File: src/rtl/cp0_unit.sv
// MIPS32 CP0 register file, Count/Compare timer and interrupt masking; reads are combinational,
// commits land at the clock edge, and ext_int is seen by int_req two cycles after it rises.
module cp0_unit #(
   parameter int          N_EXT_INT  = 6,
   parameter int          COUNT_DIV  = 2,
   parameter int          TIMER_IP   = 7,
   parameter logic [31:0] PRID_VAL   = 32'h00004220,
   parameter logic [31:0] CONFIG_VAL = 32'h80000000
) (
   input  logic                 clk,
   input  logic                 resetn,
   input  logic [N_EXT_INT-1:0] ext_int,
   input  logic [4:0]           rd_idx,
   output logic [31:0]          rd_val,
   input  logic                 wr_en,
   input  logic [4:0]           wr_idx,
   input  logic [31:0]          wr_data,
   input  logic                 exc_valid,
   input  logic [4:0]           exc_code,
   input  logic [31:0]          exc_pc,
   input  logic                 exc_bd,
   input  logic                 exc_bad_valid,
   input  logic [31:0]          exc_bad_addr,
   input  logic                 eret,
   output logic [31:0]          epc_out,
   output logic                 exl_out,
   output logic                 int_req
);

   localparam int PW = (COUNT_DIV > 1) ? $clog2(COUNT_DIV) : 1;
   localparam logic [PW-1:0] PRESC_MAX = PW'(COUNT_DIV - 1);

   localparam logic [4:0] IDX_BADVADDR = 5'd8;
   localparam logic [4:0] IDX_COUNT    = 5'd9;
   localparam logic [4:0] IDX_COMPARE  = 5'd11;
   localparam logic [4:0] IDX_STATUS   = 5'd12;
   localparam logic [4:0] IDX_CAUSE    = 5'd13;
   localparam logic [4:0] IDX_EPC      = 5'd14;
   localparam logic [4:0] IDX_PRID     = 5'd15;
   localparam logic [4:0] IDX_CONFIG   = 5'd16;

   logic [31:0]          badvaddr, count, compare, epc;
   logic [7:0]           im;
   logic                 exl, ie, bd, ti;
   logic [1:0]           ip_sw;
   logic [4:0]           exc_code_q;
   logic [PW-1:0]        presc;
   logic [N_EXT_INT-1:0] sync1, sync2;
   logic [7:0]           ip;

   always_ff @(posedge clk) begin
      if (!resetn) begin
         badvaddr   <= '0;
         count      <= '0;
         compare    <= '0;
         epc        <= '0;
         im         <= '0;
         exl        <= 1'b0;
         ie         <= 1'b0;
         bd         <= 1'b0;
         ti         <= 1'b0;
         ip_sw      <= '0;
         exc_code_q <= '0;
         presc      <= '0;
         sync1      <= '0;
         sync2      <= '0;
      end else begin
         sync1 <= ext_int;
         sync2 <= sync1;

         if (presc == PRESC_MAX) begin
            presc <= '0;
            count <= count + 32'd1;
         end else begin
            presc <= presc + 1'b1;
         end
         if (count == compare && compare != 32'd0)
            ti <= 1'b1;

         // Later assignments below override the free-running timer updates above.
         if (exc_valid) begin
            exc_code_q <= exc_code;
            if (exc_bad_valid)
               badvaddr <= exc_bad_addr;
            if (!exl) begin
               epc <= exc_bd ? exc_pc - 32'd4 : exc_pc;
               bd  <= exc_bd;
               exl <= 1'b1;
            end
         end else if (eret) begin
            exl <= 1'b0;
         end else if (wr_en) begin
            case (wr_idx)
               IDX_COUNT: begin
                  count <= wr_data;
                  presc <= '0;
               end
               IDX_COMPARE: begin
                  compare <= wr_data;
                  ti      <= 1'b0;
               end
               IDX_STATUS: begin
                  im  <= wr_data[15:8];
                  exl <= wr_data[1];
                  ie  <= wr_data[0];
               end
               IDX_CAUSE: ip_sw <= wr_data[9:8];
               IDX_EPC:   epc   <= wr_data;
               default: ;
            endcase
         end
      end
   end

   always_comb begin
      ip = '0;
      ip[1:0] = ip_sw;
      for (int i = 0; i < N_EXT_INT; i++)
         ip[2+i] = sync2[i];
      ip[TIMER_IP] = ip[TIMER_IP] | ti;
   end

   always_comb begin
      rd_val = '0;
      case (rd_idx)
         IDX_BADVADDR: rd_val = badvaddr;
         IDX_COUNT:    rd_val = count;
         IDX_COMPARE:  rd_val = compare;
         IDX_STATUS:   rd_val = {9'b0, 1'b1, 6'b0, im, 6'b0, exl, ie};
         IDX_CAUSE:    rd_val = {bd, ti, 14'b0, ip, 1'b0, exc_code_q, 2'b0};
         IDX_EPC:      rd_val = epc;
         IDX_PRID:     rd_val = PRID_VAL;
         IDX_CONFIG:   rd_val = CONFIG_VAL;
         default:      rd_val = '0;
      endcase
   end

   assign epc_out = epc;
   assign exl_out = exl;
   assign int_req = (|(ip & im)) & ie & ~exl;

endmodule

File: config.mk
export PLATFORM = asap7
export DESIGN_NAME = cp0_unit
export DESIGN_NICKNAME = d
export VERILOG_FILES = /design/src/rtl/cp0_unit.sv
export SDC_FILE = /design/constraint.sdc
export NUM_CORES = 1
export LEC_CHECK = 0
export BUFFER_PORTS_ARGS = -buffer_cell BUFx4_ASAP7_75t_R
export CAP_MARGIN = 10
export CORE_AREA = 1 1 21 21.2
export CORNER = TC
export CTS_CLUSTER_SIZE = 40
export DETAILED_ROUTE_END_ITERATION = 16
export DIE_AREA = 0 0 22 22.2
export MAX_ROUTING_LAYER = M5
export PLACE_DENSITY_LB_ADDON = 0.1
export SLEW_MARGIN = 5
export SYNTH_ARGS = -nofsm -noshare
export SYNTH_HDL_FRONTEND = slang
export SYNTH_SLANG_ARGS = --single-unit
File: constraint.sdc
# times in ps, capacitances in fF
create_clock -name clk -period 990 [get_ports clk]
set_input_delay 198 -clock clk [delete_from_list [all_inputs] [get_ports clk]]
set_output_delay 198 -clock clk [all_outputs]
set_load 2 [all_outputs]
# Word level (Yosys, flattened, before mapping)
# Cells that the tools add are included.
# classes
n_eq_ne	16
n_addsub	3
n_mux	26
reduce_logical	14
bitwise_logic	7
# op_table
op	count
2-to-1 mux 32 bit	11
one-hot mux 32 bit (8 select lines)	1
equality test 5 x 4 -> 1 bit, second input constant	12
adder 32 x 1 -> 32 bit, second input constant	1
equality test 32 bit	1
nonzero test 32 bit	1
subtractor 32 x 3 -> 32 bit, second input constant	1
AND reduction 4 bit	4
2-to-1 mux 1 bit	14
bitwise AND 8 bit	1
OR reduction 8 bit	1
AND reduction 2 bit	3
nonzero test 3 bit	2
equality test 5 bit, second input constant	1
!= test 2 bit, second input constant	2
nonzero test 2 bit	2
NOT 1 bit	3
bitwise AND 1 bit	2
adder 1 bit, second input constant	1
logical AND 1 bit	1
OR 1 bit	1
# word_totals
elab_cells	80
input_bits	124
output_inout_bits	66
reg_bits	160

# Longest topological paths before layout
# Gate-level depths: netlist of the first run.
# depth
word_depth	7
depth_mapped	8
depth_no_buf	5

# Worst setup path after synthesis of the first run
# OpenSTA, ideal clock, no wires.
# synth_timing
kind	input to output
startpoint	input port rd_idx[0]
endpoint	output port rd_val[25]
path_stages	7
setup_slack_ps	391.8
arrival_ps	400.2
path_cell_list	BUFx2 NAND2x1 OR4x1 BUFx2 BUFx2 OA22x2 NAND2x1
# synth_via
elab_chain_len	2
# synth_rtl
item	line	rtl
start, declared	13	input logic [4:0] rd_idx,
equality test 5 bit / equality test 5 x 4 -> 1 bit (equally long branches)	125	case (rd_idx)
one-hot mux 32 bit (8 select lines) (*)	125	
end, declared	14	output logic [31:0] rd_val,
# Every way passes the cells marked *; elsewhere a longest branch is shown, timed or not.

# Worst setup path in the final report of the first run
# layout_timing
startpoint	input port rd_idx[3]
endpoint	output port rd_val[22]
# Same word-level chain as after synthesis.

==> results.json, run 1 <==
{
  "cts.reportedPaths.clkPinSlew_ps": 17,
  "power_leakage_nw": 155.0,
  "grt_usage_pct": 14.08,
  "p_total_w": 0.0004609,
  "dieArea_sq_um": 488.4,
  "async_flop_share_pct": 0,
  "place_inst": 1312,
  "slowest_stage": "OR3x1",
  "path_class": "input port to output pin",
  "postSynthAreaPerCell_sq_um": 0.1312,
  "drtPass1Iterations": 4,
  "power.density_nw_per_um2": 2850,
  "p_int_w": 0.0003405,
  "ys_ff_latch": 160,
  "clkPwrFrac_pct": 40.3,
  "final_nets": 1307,
  "fmax_ghz": 1.421,
  "layout-drive-gt1-share_pct": 43.90,
  "drv_cap": 0,
  "holdBufCountCts": 0,
  "cts_sinks": 160,
  "placementRows": 74,
  "drt_iter0_drc": 244,
  "tightest_slew_ps": 228.1,
  "cts.htree.levels": 4,
  "synth.most_common_cell": "DFFHQNx1",
  "worst-path-stages": 8,
  "fp.dieH_um": 22.20,
  "worstPathMaxFanout": 17,
  "status": "finished, final reports clean",
  "hold_viol": 0,
  "cts_tree": "built",
  "post-route-drc-count": 0,
  "yosysUniqueCellTypes": 39,
  "port_buffers": 189,
  "gp_congestion": 0.6368,
  "synth_top_cell_by_area": "DFFHQNx1",
  "rsz0062_at_grt": "false",
  "ir_drop_mv": 0.9296,
  "grt-ovfl-total": 0,
  "viasPerCell": 8.295,
  "wl_um": 4427,
  "ff2ff_setup_slack_ps": 591,
  "tns_ps": 0,
  "seqPwrFrac_pct": 45.2,
  "dpl_worst_slack_ps": 287.8,
  "cp_slowest_stage_delay_ps": 95,
  "clockBufferDepth": 2,
  "fin_ws_ps": 286.4,
  "crit_family": "simple AND/OR/NAND/NOR gates",
  "grt_pass1_vias": 10028,
  "layoutNonFillerInstCount": 1344,
  "synthDominantCellAreaShare_pct": 33.69,
  "hold_path_class": "flip-flop to flip-flop",
  "worstSkewPairLatency_ps": 88,
  "synth_flop_cell": "DFFHQNx1",
  "ys_warn_count": 1,
  "synthTopCellsByArea": "DFFHQNx1, OA211x2, NAND2x1",
  "area_growth_pct": 16.77,
  "cp_data_arrival_time_ps": 506,
  "critPathLaunchType": "input port",
  "slew_headroom_pct": 28.71,
  "yosys-top-cells-count": "DFFHQNx1, NAND2x1, OA211x2",
  "fillers": 2006,
  "rr_worst_depth": 4,
  "post_cts_resize_count": 0,
  "num_io_pins": 190,
  "syn_area_sq_um": 138.5,
  "power_switching_w": 0.0001202,
  "min_period_ps": 703.6,
  "hold_depth": 1,
  "grt_max_degree": 108,
  "core_area_sq_um": 398.1,
  "postRouteAntennaNets": 0,
  "synth_nets": 1180,
  "worstPathCellList": "BUFx4, INVx1, OR3x1, OR3x1, BUFx3, OA222x2, NAND2x1, BUFx4",
  "num_vias": 11149,
  "hpwlAfterDp_um": 3317,
  "endpoint_kind": "output pin",
  "syn_inst": 1056,
  "initial_core_util_pct": 34.79,
  "crit_buf_inv": 4,
  "setup_viol": 0,
  "die_x_um": 22,
  "comb_power_share_pct": 14.5,
  "diodes": 0,
  "wl_per_cell_um": 3.294,
  "skew_ps": 6.279,
  "cts_made_buffers": 17,
  "post-route-period-util_pct": 71.07,
  "required_ps": 792,
  "clock-root-buffer": "BUFx4",
  "yosysSeqAreaShare_pct": 33.69,
  "grt_pass1_wl_um": 6305,
  "cts_setup_buffers": 0,
  "drv_slew": 0,
  "swShare_pct": 26.09
}
[logic make-up after synthesis]
group	after synthesis	synth area share, %
XOR/XNOR	45	5.222
flip-flops	160	33.69
AND/OR/NAND/NOR	398	27.01
AO/OA/AOI/OAI	290	26.90
buffers and inverters	163	7.180
[flip-flops by register name, indices dropped and copies added (netlist names)]
register and count:
im 8, bd 1, sync1 6, sync2 6, ie 1, exc_code_q 5
ip_sw 2, compare 32, exl_out 1, epc_out 32, badvaddr 32, count 32
presc 1, ti 1
[cell usage in the layout, fill, tap and decap left out, drive strengths merged, types with 7 or more instances in the layout]
cell,count
BUF,221
DFFHQN,160
NAND2,131
OA211,111
INV,82
OR3,59
OR4,50
XNOR2,43
OA22,41
OA21,31
AND2,31
AND3,27
AND4,24
NOR2,24
OAI22,23
AO32,20
OR5,17
OAI21,17
OR2,15
AO21,12
AND5,10
OA222,9
OA31,9
NOR3,7
[worst register-to-register path, stage by stage, from the launching register on]
cell	delay [ps]
DFFHQNx1	88
NAND2x1	70
OAI21x1	104
OA211x2	88
AO33x2	42
[power by group through the flow]
stage / Clock [W] / Sequential [W] / Combinational, W
2_1_floorplan: 0 / 0.000212 / 0.0000412
3_3_place_gp: 0 / 0.000215 / 0.0000669
3_5_place_dp: 0 / 0.000215 / 0.0000670
4_1_cts: 0.000187 / 0.000208 / 0.0000672
5_1_grt: 0.000193 / 0.000208 / 0.0000701
6_report: 0.000186 / 0.000208 / 0.0000668
[worst paths after layout]
kind,startpoint,end
setup / recovery,rd_idx[3],rd_val[22]
hold reg to reg,sync1[5],sync2[5]
setup reg to reg,exl_out,epc_out[13]
hold / removal,sync1[5],sync2[5]
[stage by stage]
step / utilization, % / hold slack (ps) / cell area [sq um]
2_1_floorplan: - / 48.86 / 138.5
3_3_place_gp: 39.22 / 48.86 / 156.2
3_5_place_dp: 39.22 / 49.56 / 156.2
4_1_cts: 40.62 / 46.14 / 161.7
5_1_grt: 40.62 / 47.99 / 161.7
6_report: 40.62 / 45.25 / 161.7
[area by class of cell]
cell class | count | area, sq um | area share (%)
inverter | 74 | 3.237 | 2.001
clock buffer | 24 | 4.811 | 2.975
sequential | 160 | 46.66 | 28.85
timing repair buffer | 197 | 20.05 | 12.40
tap | 148 | 4.316 | 2.669
clock inverter | 8 | 0.7582 | 0.4688
multi-input combinational | 733 | 81.90 | 50.64
[layer usage]
metal	global-route usage [%]	wire, um	vias up
M1	-	-	4156
M2	27.24	1964	6198
M3	19.86	1959	665
M4	3.255	363	130
M5	2.596	139	0
M6	-	0	0
M7	-	0	-
No activity file was read; power rests on OpenSTA's default activity.
==> run 2, diff against run 1 <==
==> constraint.sdc (replaced) <==
# times in ps, capacitances in fF
create_clock -name clk -period 560 [get_ports clk]
set_input_delay 112 -clock clk [delete_from_list [all_inputs] [get_ports clk]]
set_output_delay 112 -clock clk [all_outputs]
set_load 2 [all_outputs]
==> results.json, run 2 (synthesis results as in run 1) <==
{
  "status": "finished, final reports clean",
  "placementRows": 74,
  "cts_sinks": 160,
  "grt-ovfl-total": 0,
  "cts.reportedPaths.clkPinSlew_ps": 17,
  "top_layer_used": "M5",
  "setup_viol": 0,
  "min_period_ps": 493.8,
  "endpoint_kind": "output pin",
  "slew_headroom_pct": 19.87,
  "required_ps": 448,
  "crit_family": "buffers and inverters",
  "grt_pass1_vias": 10106,
  "worstPathCellList": "BUFx4, NAND2x1, OR4x1, BUFx3, OA222x2, NAND2x1, BUFx4",
  "clockBufferDepth": 2,
  "path_class": "input port to output pin",
  "grt_max_degree": 120,
  "wl_m3_um": 1982,
  "fmax_ghz": 2.025,
  "post_cts_resize_count": 0,
  "critPathLaunchType": "input port",
  "worstSkewPairLatency_ps": 89,
  "area_growth_pct": 17.94,
  "drt_iter0_drc": 226,
  "cp_slowest_stage_delay_ps": 63,
  "tightest_slew_ps": 256.4,
  "grt_pass1_wl_um": 6363,
  "power_leakage_nw": 157.9,
  "ir_drop_mv": 1.976,
  "place_inst": 1320,
  "crit_buf_inv": 3,
  "holdBufCountCts": 0,
  "drv_cap": 0,
  "cp_data_arrival_time_ps": 382,
  "hold_path_class": "flip-flop to flip-flop",
  "die_x_um": 22,
  "final_common_cell": "BUFx4",
  "power.density_nw_per_um2": 5244,
  "slowest_stage": "OR4x1",
  "fillers": 2005,
  "cts_setup_buffers": 0,
  "clock-root-buffer": "BUFx4",
  "grt_usage_pct": 14.21,
  "drtPass1Iterations": 4,
  "fp.dieH_um": 22.20,
  "diodes": 0,
  "cts_made_buffers": 17,
  "wl_m2_um": 1977,
  "layout-drive-gt1-share_pct": 44.27,
  "worstPathMaxFanout": 24,
  "post-route-drc-count": 0,
  "hpwlAfterDp_um": 3447,
  "viasPerCell": 8.350,
  "final_cell_mix": "BUFx4, DFFHQNx1, NAND2x1",
  "drv_slew": 0,
  "wl_um": 4485,
  "num_io_pins": 190,
  "initial_core_util_pct": 34.79,
  "cts.htree.levels": 4,
  "postRouteAntennaNets": 0,
  "final_nets": 1315,
  "layoutNonFillerInstCount": 1352,
  "dieArea_sq_um": 488.4,
  "cts_tree": "built",
  "post-route-period-util_pct": 88.18,
  "skew_ps": 6.147,
  "gp_congestion": 0.6749,
  "wl_m4_um": 366,
  "core_area_sq_um": 398.1,
  "port_buffers": 189,
  "tns_ps": 0,
  "wl_per_cell_um": 3.317,
  "num_vias": 11289,
  "hold_viol": 0,
  "rsz0062_at_grt": "false"
}
-- run 2: cell count changes in the layout (fill, tap and decap cells not counted) --
cell and change:
BUFx3 +6, INVx5 -2, BUFx6f +2, INVx3 -2, BUFx24 +2, INVx6 +1
BUFx2 -1, BUFx4f +2
-- run 2: area by class of cell --
class	count	area (sq um)	share of cell area [%]
Timing Repair Buffer	205	20.86	12.77
Sequential cell	160	46.66	28.56
Clock buffer	27	5.847	3.579
Tap cell	148	4.316	2.642
Inverter	74	3.237	1.982
Clock inverter	5	0.5249	0.3213
Multi-Input combinational cell	733	81.90	50.14
-- run 2: path summary, 6_finish.rpt --
check        slack, ps      start  cells past startpoint          to
max                 66  rd_idx[0]                      7  rd_val[30]
min                 45   sync1[1]                      1    sync2[1]
max reg2reg        181   count[0]                      5   count[28]
min reg2reg         45   sync1[1]                      1    sync2[1]
-- run 2: power breakdown --
part,internal (W),switching (W),leakage (nW)
combinational,0.0000633,0.0000558,113
sequential,0.000354,0.0000146,35.6
clock,0.000223,0.000145,9.48
-- run 2: stage by stage --
| stage | total power [W] | hold WS (ps) | setup slack, ps | instance area, sq um | util (%) |
|---|---|---|---|---|---|
| after floorplan | 0.0004467 | 48.86 | 133.8 | 138.5 | - |
| after global placement | 0.0004994 | 49.52 | 79.92 | 157.0 | 39.43 |
| after detailed placement | 0.0004993 | 49.36 | 77.92 | 157.0 | 39.43 |
| after CTS | 0.0008590 | 45.10 | 76.97 | 163.3 | 41.03 |
| after global routing | 0.0008742 | 41.40 | 64.24 | 163.3 | 41.03 |
| final | 0.0008566 | 45.24 | 66.17 | 163.3 | 41.03 |
-- run 2: routing by layer --
metal | GRT usage [%] | vias to the layer above
M7 | - | -
M6 | - | 0
M5 | 2.872 | 0
M4 | 3.653 | 135
M3 | 20.14 | 620
M2 | 26.80 | 6362
M1 | - | 4172
==> run 3, diff against run 2 <==
==> config.mk (replaced) <==
export PLATFORM = asap7
export DESIGN_NAME = cp0_unit
export DESIGN_NICKNAME = d
export VERILOG_FILES = /design/src/rtl/cp0_unit.sv
export SDC_FILE = /design/constraint.sdc
export NUM_CORES = 1
export LEC_CHECK = 0
export ABC_AREA = 1
export BUFFER_PORTS_ARGS = -buffer_cell BUFx4_ASAP7_75t_R
export CAP_MARGIN = 10
export CORE_AREA = 1 1 21.8 22
export CORNER = TC
export CTS_CLUSTER_SIZE = 40
export DETAILED_ROUTE_END_ITERATION = 16
export DIE_AREA = 0 0 22.8 23
export MAX_ROUTING_LAYER = M5
export PLACE_DENSITY_LB_ADDON = 0.1
export SLEW_MARGIN = 20
export SYNTH_ARGS = -nofsm -noshare
export SYNTH_HDL_FRONTEND = slang
export SYNTH_SLANG_ARGS = --single-unit
==> results.json, run 3 <==
{
  "slowest_stage": "AND3x1",
  "ff2ff_setup_slack_ps": 237,
  "post-route-drc-count": 0,
  "slew_headroom_pct": 33.17,
  "clockBufferDepth": 2,
  "synth_nets": 1369,
  "power.density_nw_per_um2": 4915,
  "syn_area_sq_um": 148.8,
  "diodes": 0,
  "clock-root-buffer": "BUFx4",
  "path_class": "input port to output pin",
  "cts_tree": "built",
  "status": "finished, final reports clean",
  "drv_cap": 0,
  "ir_drop_mv": 1.674,
  "worst-path-stages": 8,
  "grt_pass1_vias": 10493,
  "r2r_end": "count[20]",
  "num_io_pins": 190,
  "endpoint_kind": "output pin",
  "gp_congestion": 0.6462,
  "holdBufCountCts": 0,
  "area_growth_pct": 17.62,
  "required_ps": 448,
  "post_cts_resize_count": 0,
  "ys_ff_latch": 160,
  "die_x_um": 22.80,
  "cts_made_buffers": 17,
  "postRouteAntennaNets": 0,
  "yosysSeqAreaShare_pct": 31.35,
  "ys_warn_count": 1,
  "drtPass1Iterations": 3,
  "post-route-period-util_pct": 88.33,
  "wl_um": 4535,
  "tightest_slew_ps": 213.9,
  "cts_sinks": 160,
  "worstReg2RegStart": "presc",
  "placementRows": 77,
  "hpwlAfterDp_um": 3543,
  "place_inst": 1537,
  "final_common_cell": "INVx1",
  "layoutNonFillerInstCount": 1569,
  "rr_worst_depth": 8,
  "setup_viol": 0,
  "synth_top_cell_by_area": "DFFHQNx1",
  "grt_usage_pct": 13.39,
  "tns_ps": 0,
  "final_cell_mix": "INVx1, BUFx4, DFFHQNx1",
  "rsz0062_at_grt": "false",
  "hold_slack_ps": 44.72,
  "cp_data_arrival_time_ps": 383,
  "hold_path_class": "flip-flop to flip-flop",
  "dieArea_sq_um": 524.4,
  "grt-ovfl-total": 0,
  "power_leakage_nw": 169.0,
  "crit_start": "rd_idx[2]",
  "worstPathCellList": "BUFx4, INVx1, AND3x1, AND3x1, BUFx6f, AND2x2, OR3x1, BUFx4",
  "hold_viol": 0,
  "async_flop_share_pct": 0,
  "worstSkewPairLatency_ps": 89,
  "core_area_sq_um": 431.1,
  "critPathLaunchType": "input port",
  "skew_ps": 6.466,
  "initial_core_util_pct": 34.52,
  "cts_setup_buffers": 0,
  "synth_flop_cell": "DFFHQNx1",
  "wl_per_cell_um": 2.890,
  "fp.dieH_um": 23,
  "final_nets": 1526,
  "cts.htree.levels": 4,
  "fmax_ghz": 2.022,
  "cp_slowest_stage_delay_ps": 85,
  "synthDominantCellAreaShare_pct": 31.35,
  "postSynthAreaPerCell_sq_um": 0.1195,
  "grt_pass1_wl_um": 6464,
  "crit_family": "simple AND/OR/NAND/NOR gates",
  "cts.reportedPaths.clkPinSlew_ps": 18,
  "viasPerCell": 7.470,
  "crit_buf_inv": 4,
  "grt_max_degree": 94,
  "yosys-top-cells-count": "INVx1, DFFHQNx1, NAND2x1",
  "layout-drive-gt1-share_pct": 37.74,
  "min_period_ps": 494.7,
  "num_vias": 11721,
  "synthTopCellsByArea": "DFFHQNx1, NAND2x1, OA211x2",
  "port_buffers": 189,
  "yosysUniqueCellTypes": 38,
  "synth.most_common_cell": "INVx1",
  "crit_end": "rd_val[22]",
  "drv_slew": 0,
  "syn_inst": 1245,
  "drt_iter0_drc": 201,
  "worstPathMaxFanout": 20
}
-- run 3: cell count changes after synthesis, moves of 29 or more --
cell / delta
AO21x1: +29
AO22x1: +47
AOI21x1: +40
INVx1: +128
NOR2x1: +50
OA211x2: -30
OA21x2: +61
OA22x2: -41
OR3x1: -42
OR4x1: -36
-- run 3: worst register-to-register path: cells and delay by family, from the launching register on --
family	cells	stage delay (ps)
flip-flops	1	89
XOR/XNOR	1	27
AND/OR/NAND/NOR	6	168
AO/OA/AOI/OAI	1	24
-- run 3: cell type report --
type	instances	area [sq um]
Multi-Input combinational cell	810	87.22
Clock buffer	23	5.118
Sequential cell	160	46.66
Tap cell	154	4.491
Inverter	204	8.952
Fill cell	2259	256.0
Clock inverter	9	1.181
Timing Repair Buffer	209	21.45
-- run 3: stage by stage --
stage	cell area [sq um]	worst slack [ps]	util, %	power [W]
global placement	168.8	74.69	39.15	0.0005193
CTS	175.1	71.34	40.61	0.0008652
floorplan	148.8	162.7	-	0.0004615
finish	175.1	65.34	40.61	0.0008604
global route	175.1	57.88	40.61	0.0008819
detailed placement	168.8	70.78	39.15	0.0005192
-- run 3: power breakdown --
group / leakage [nW] / internal [W] / switching (W)
logic: 124 / 0.0000710 / 0.0000724
registers: 35.6 / 0.000355 / 0.00000883
clock network: 8.98 / 0.000203 / 0.000150
total: 169 / 0.000629 / 0.000232
-- run 3: worst min-delay path by stage --
stage                           from       end  depth (start not counted)
after global routing      ext_int[1]  sync1[1]                          2
final                       sync1[0]  sync2[0]                          1
after floorplan             sync1[0]  sync2[0]                          1
after CTS                 ext_int[5]  sync1[5]                          2
after detailed placement    sync1[1]  sync2[1]                          1
after global placement      sync1[2]  sync2[2]                          1
-- run 3: logic make-up (layout without fill, tap and decap cells) --
group / after synthesis / in the layout / share of synthesized area (%)
buffers and inverters: 275 / 445 / 10.05
AOI/OAI and AO/OA: 360 / 360 / 27.35
DFF: 160 / 160 / 31.35
and+or+nand+nor: 389 / 389 / 24.65
xor gates and xnor gates: 61 / 61 / 6.603
-- run 3: layer usage --
layer | track usage (%) | wire (um)
M2 | 25.97 | 2080
M5 | 3.290 | 174
M6 | - | 0
M7 | - | 0
M3 | 19.22 | 2036
M4 | 1.816 | 243
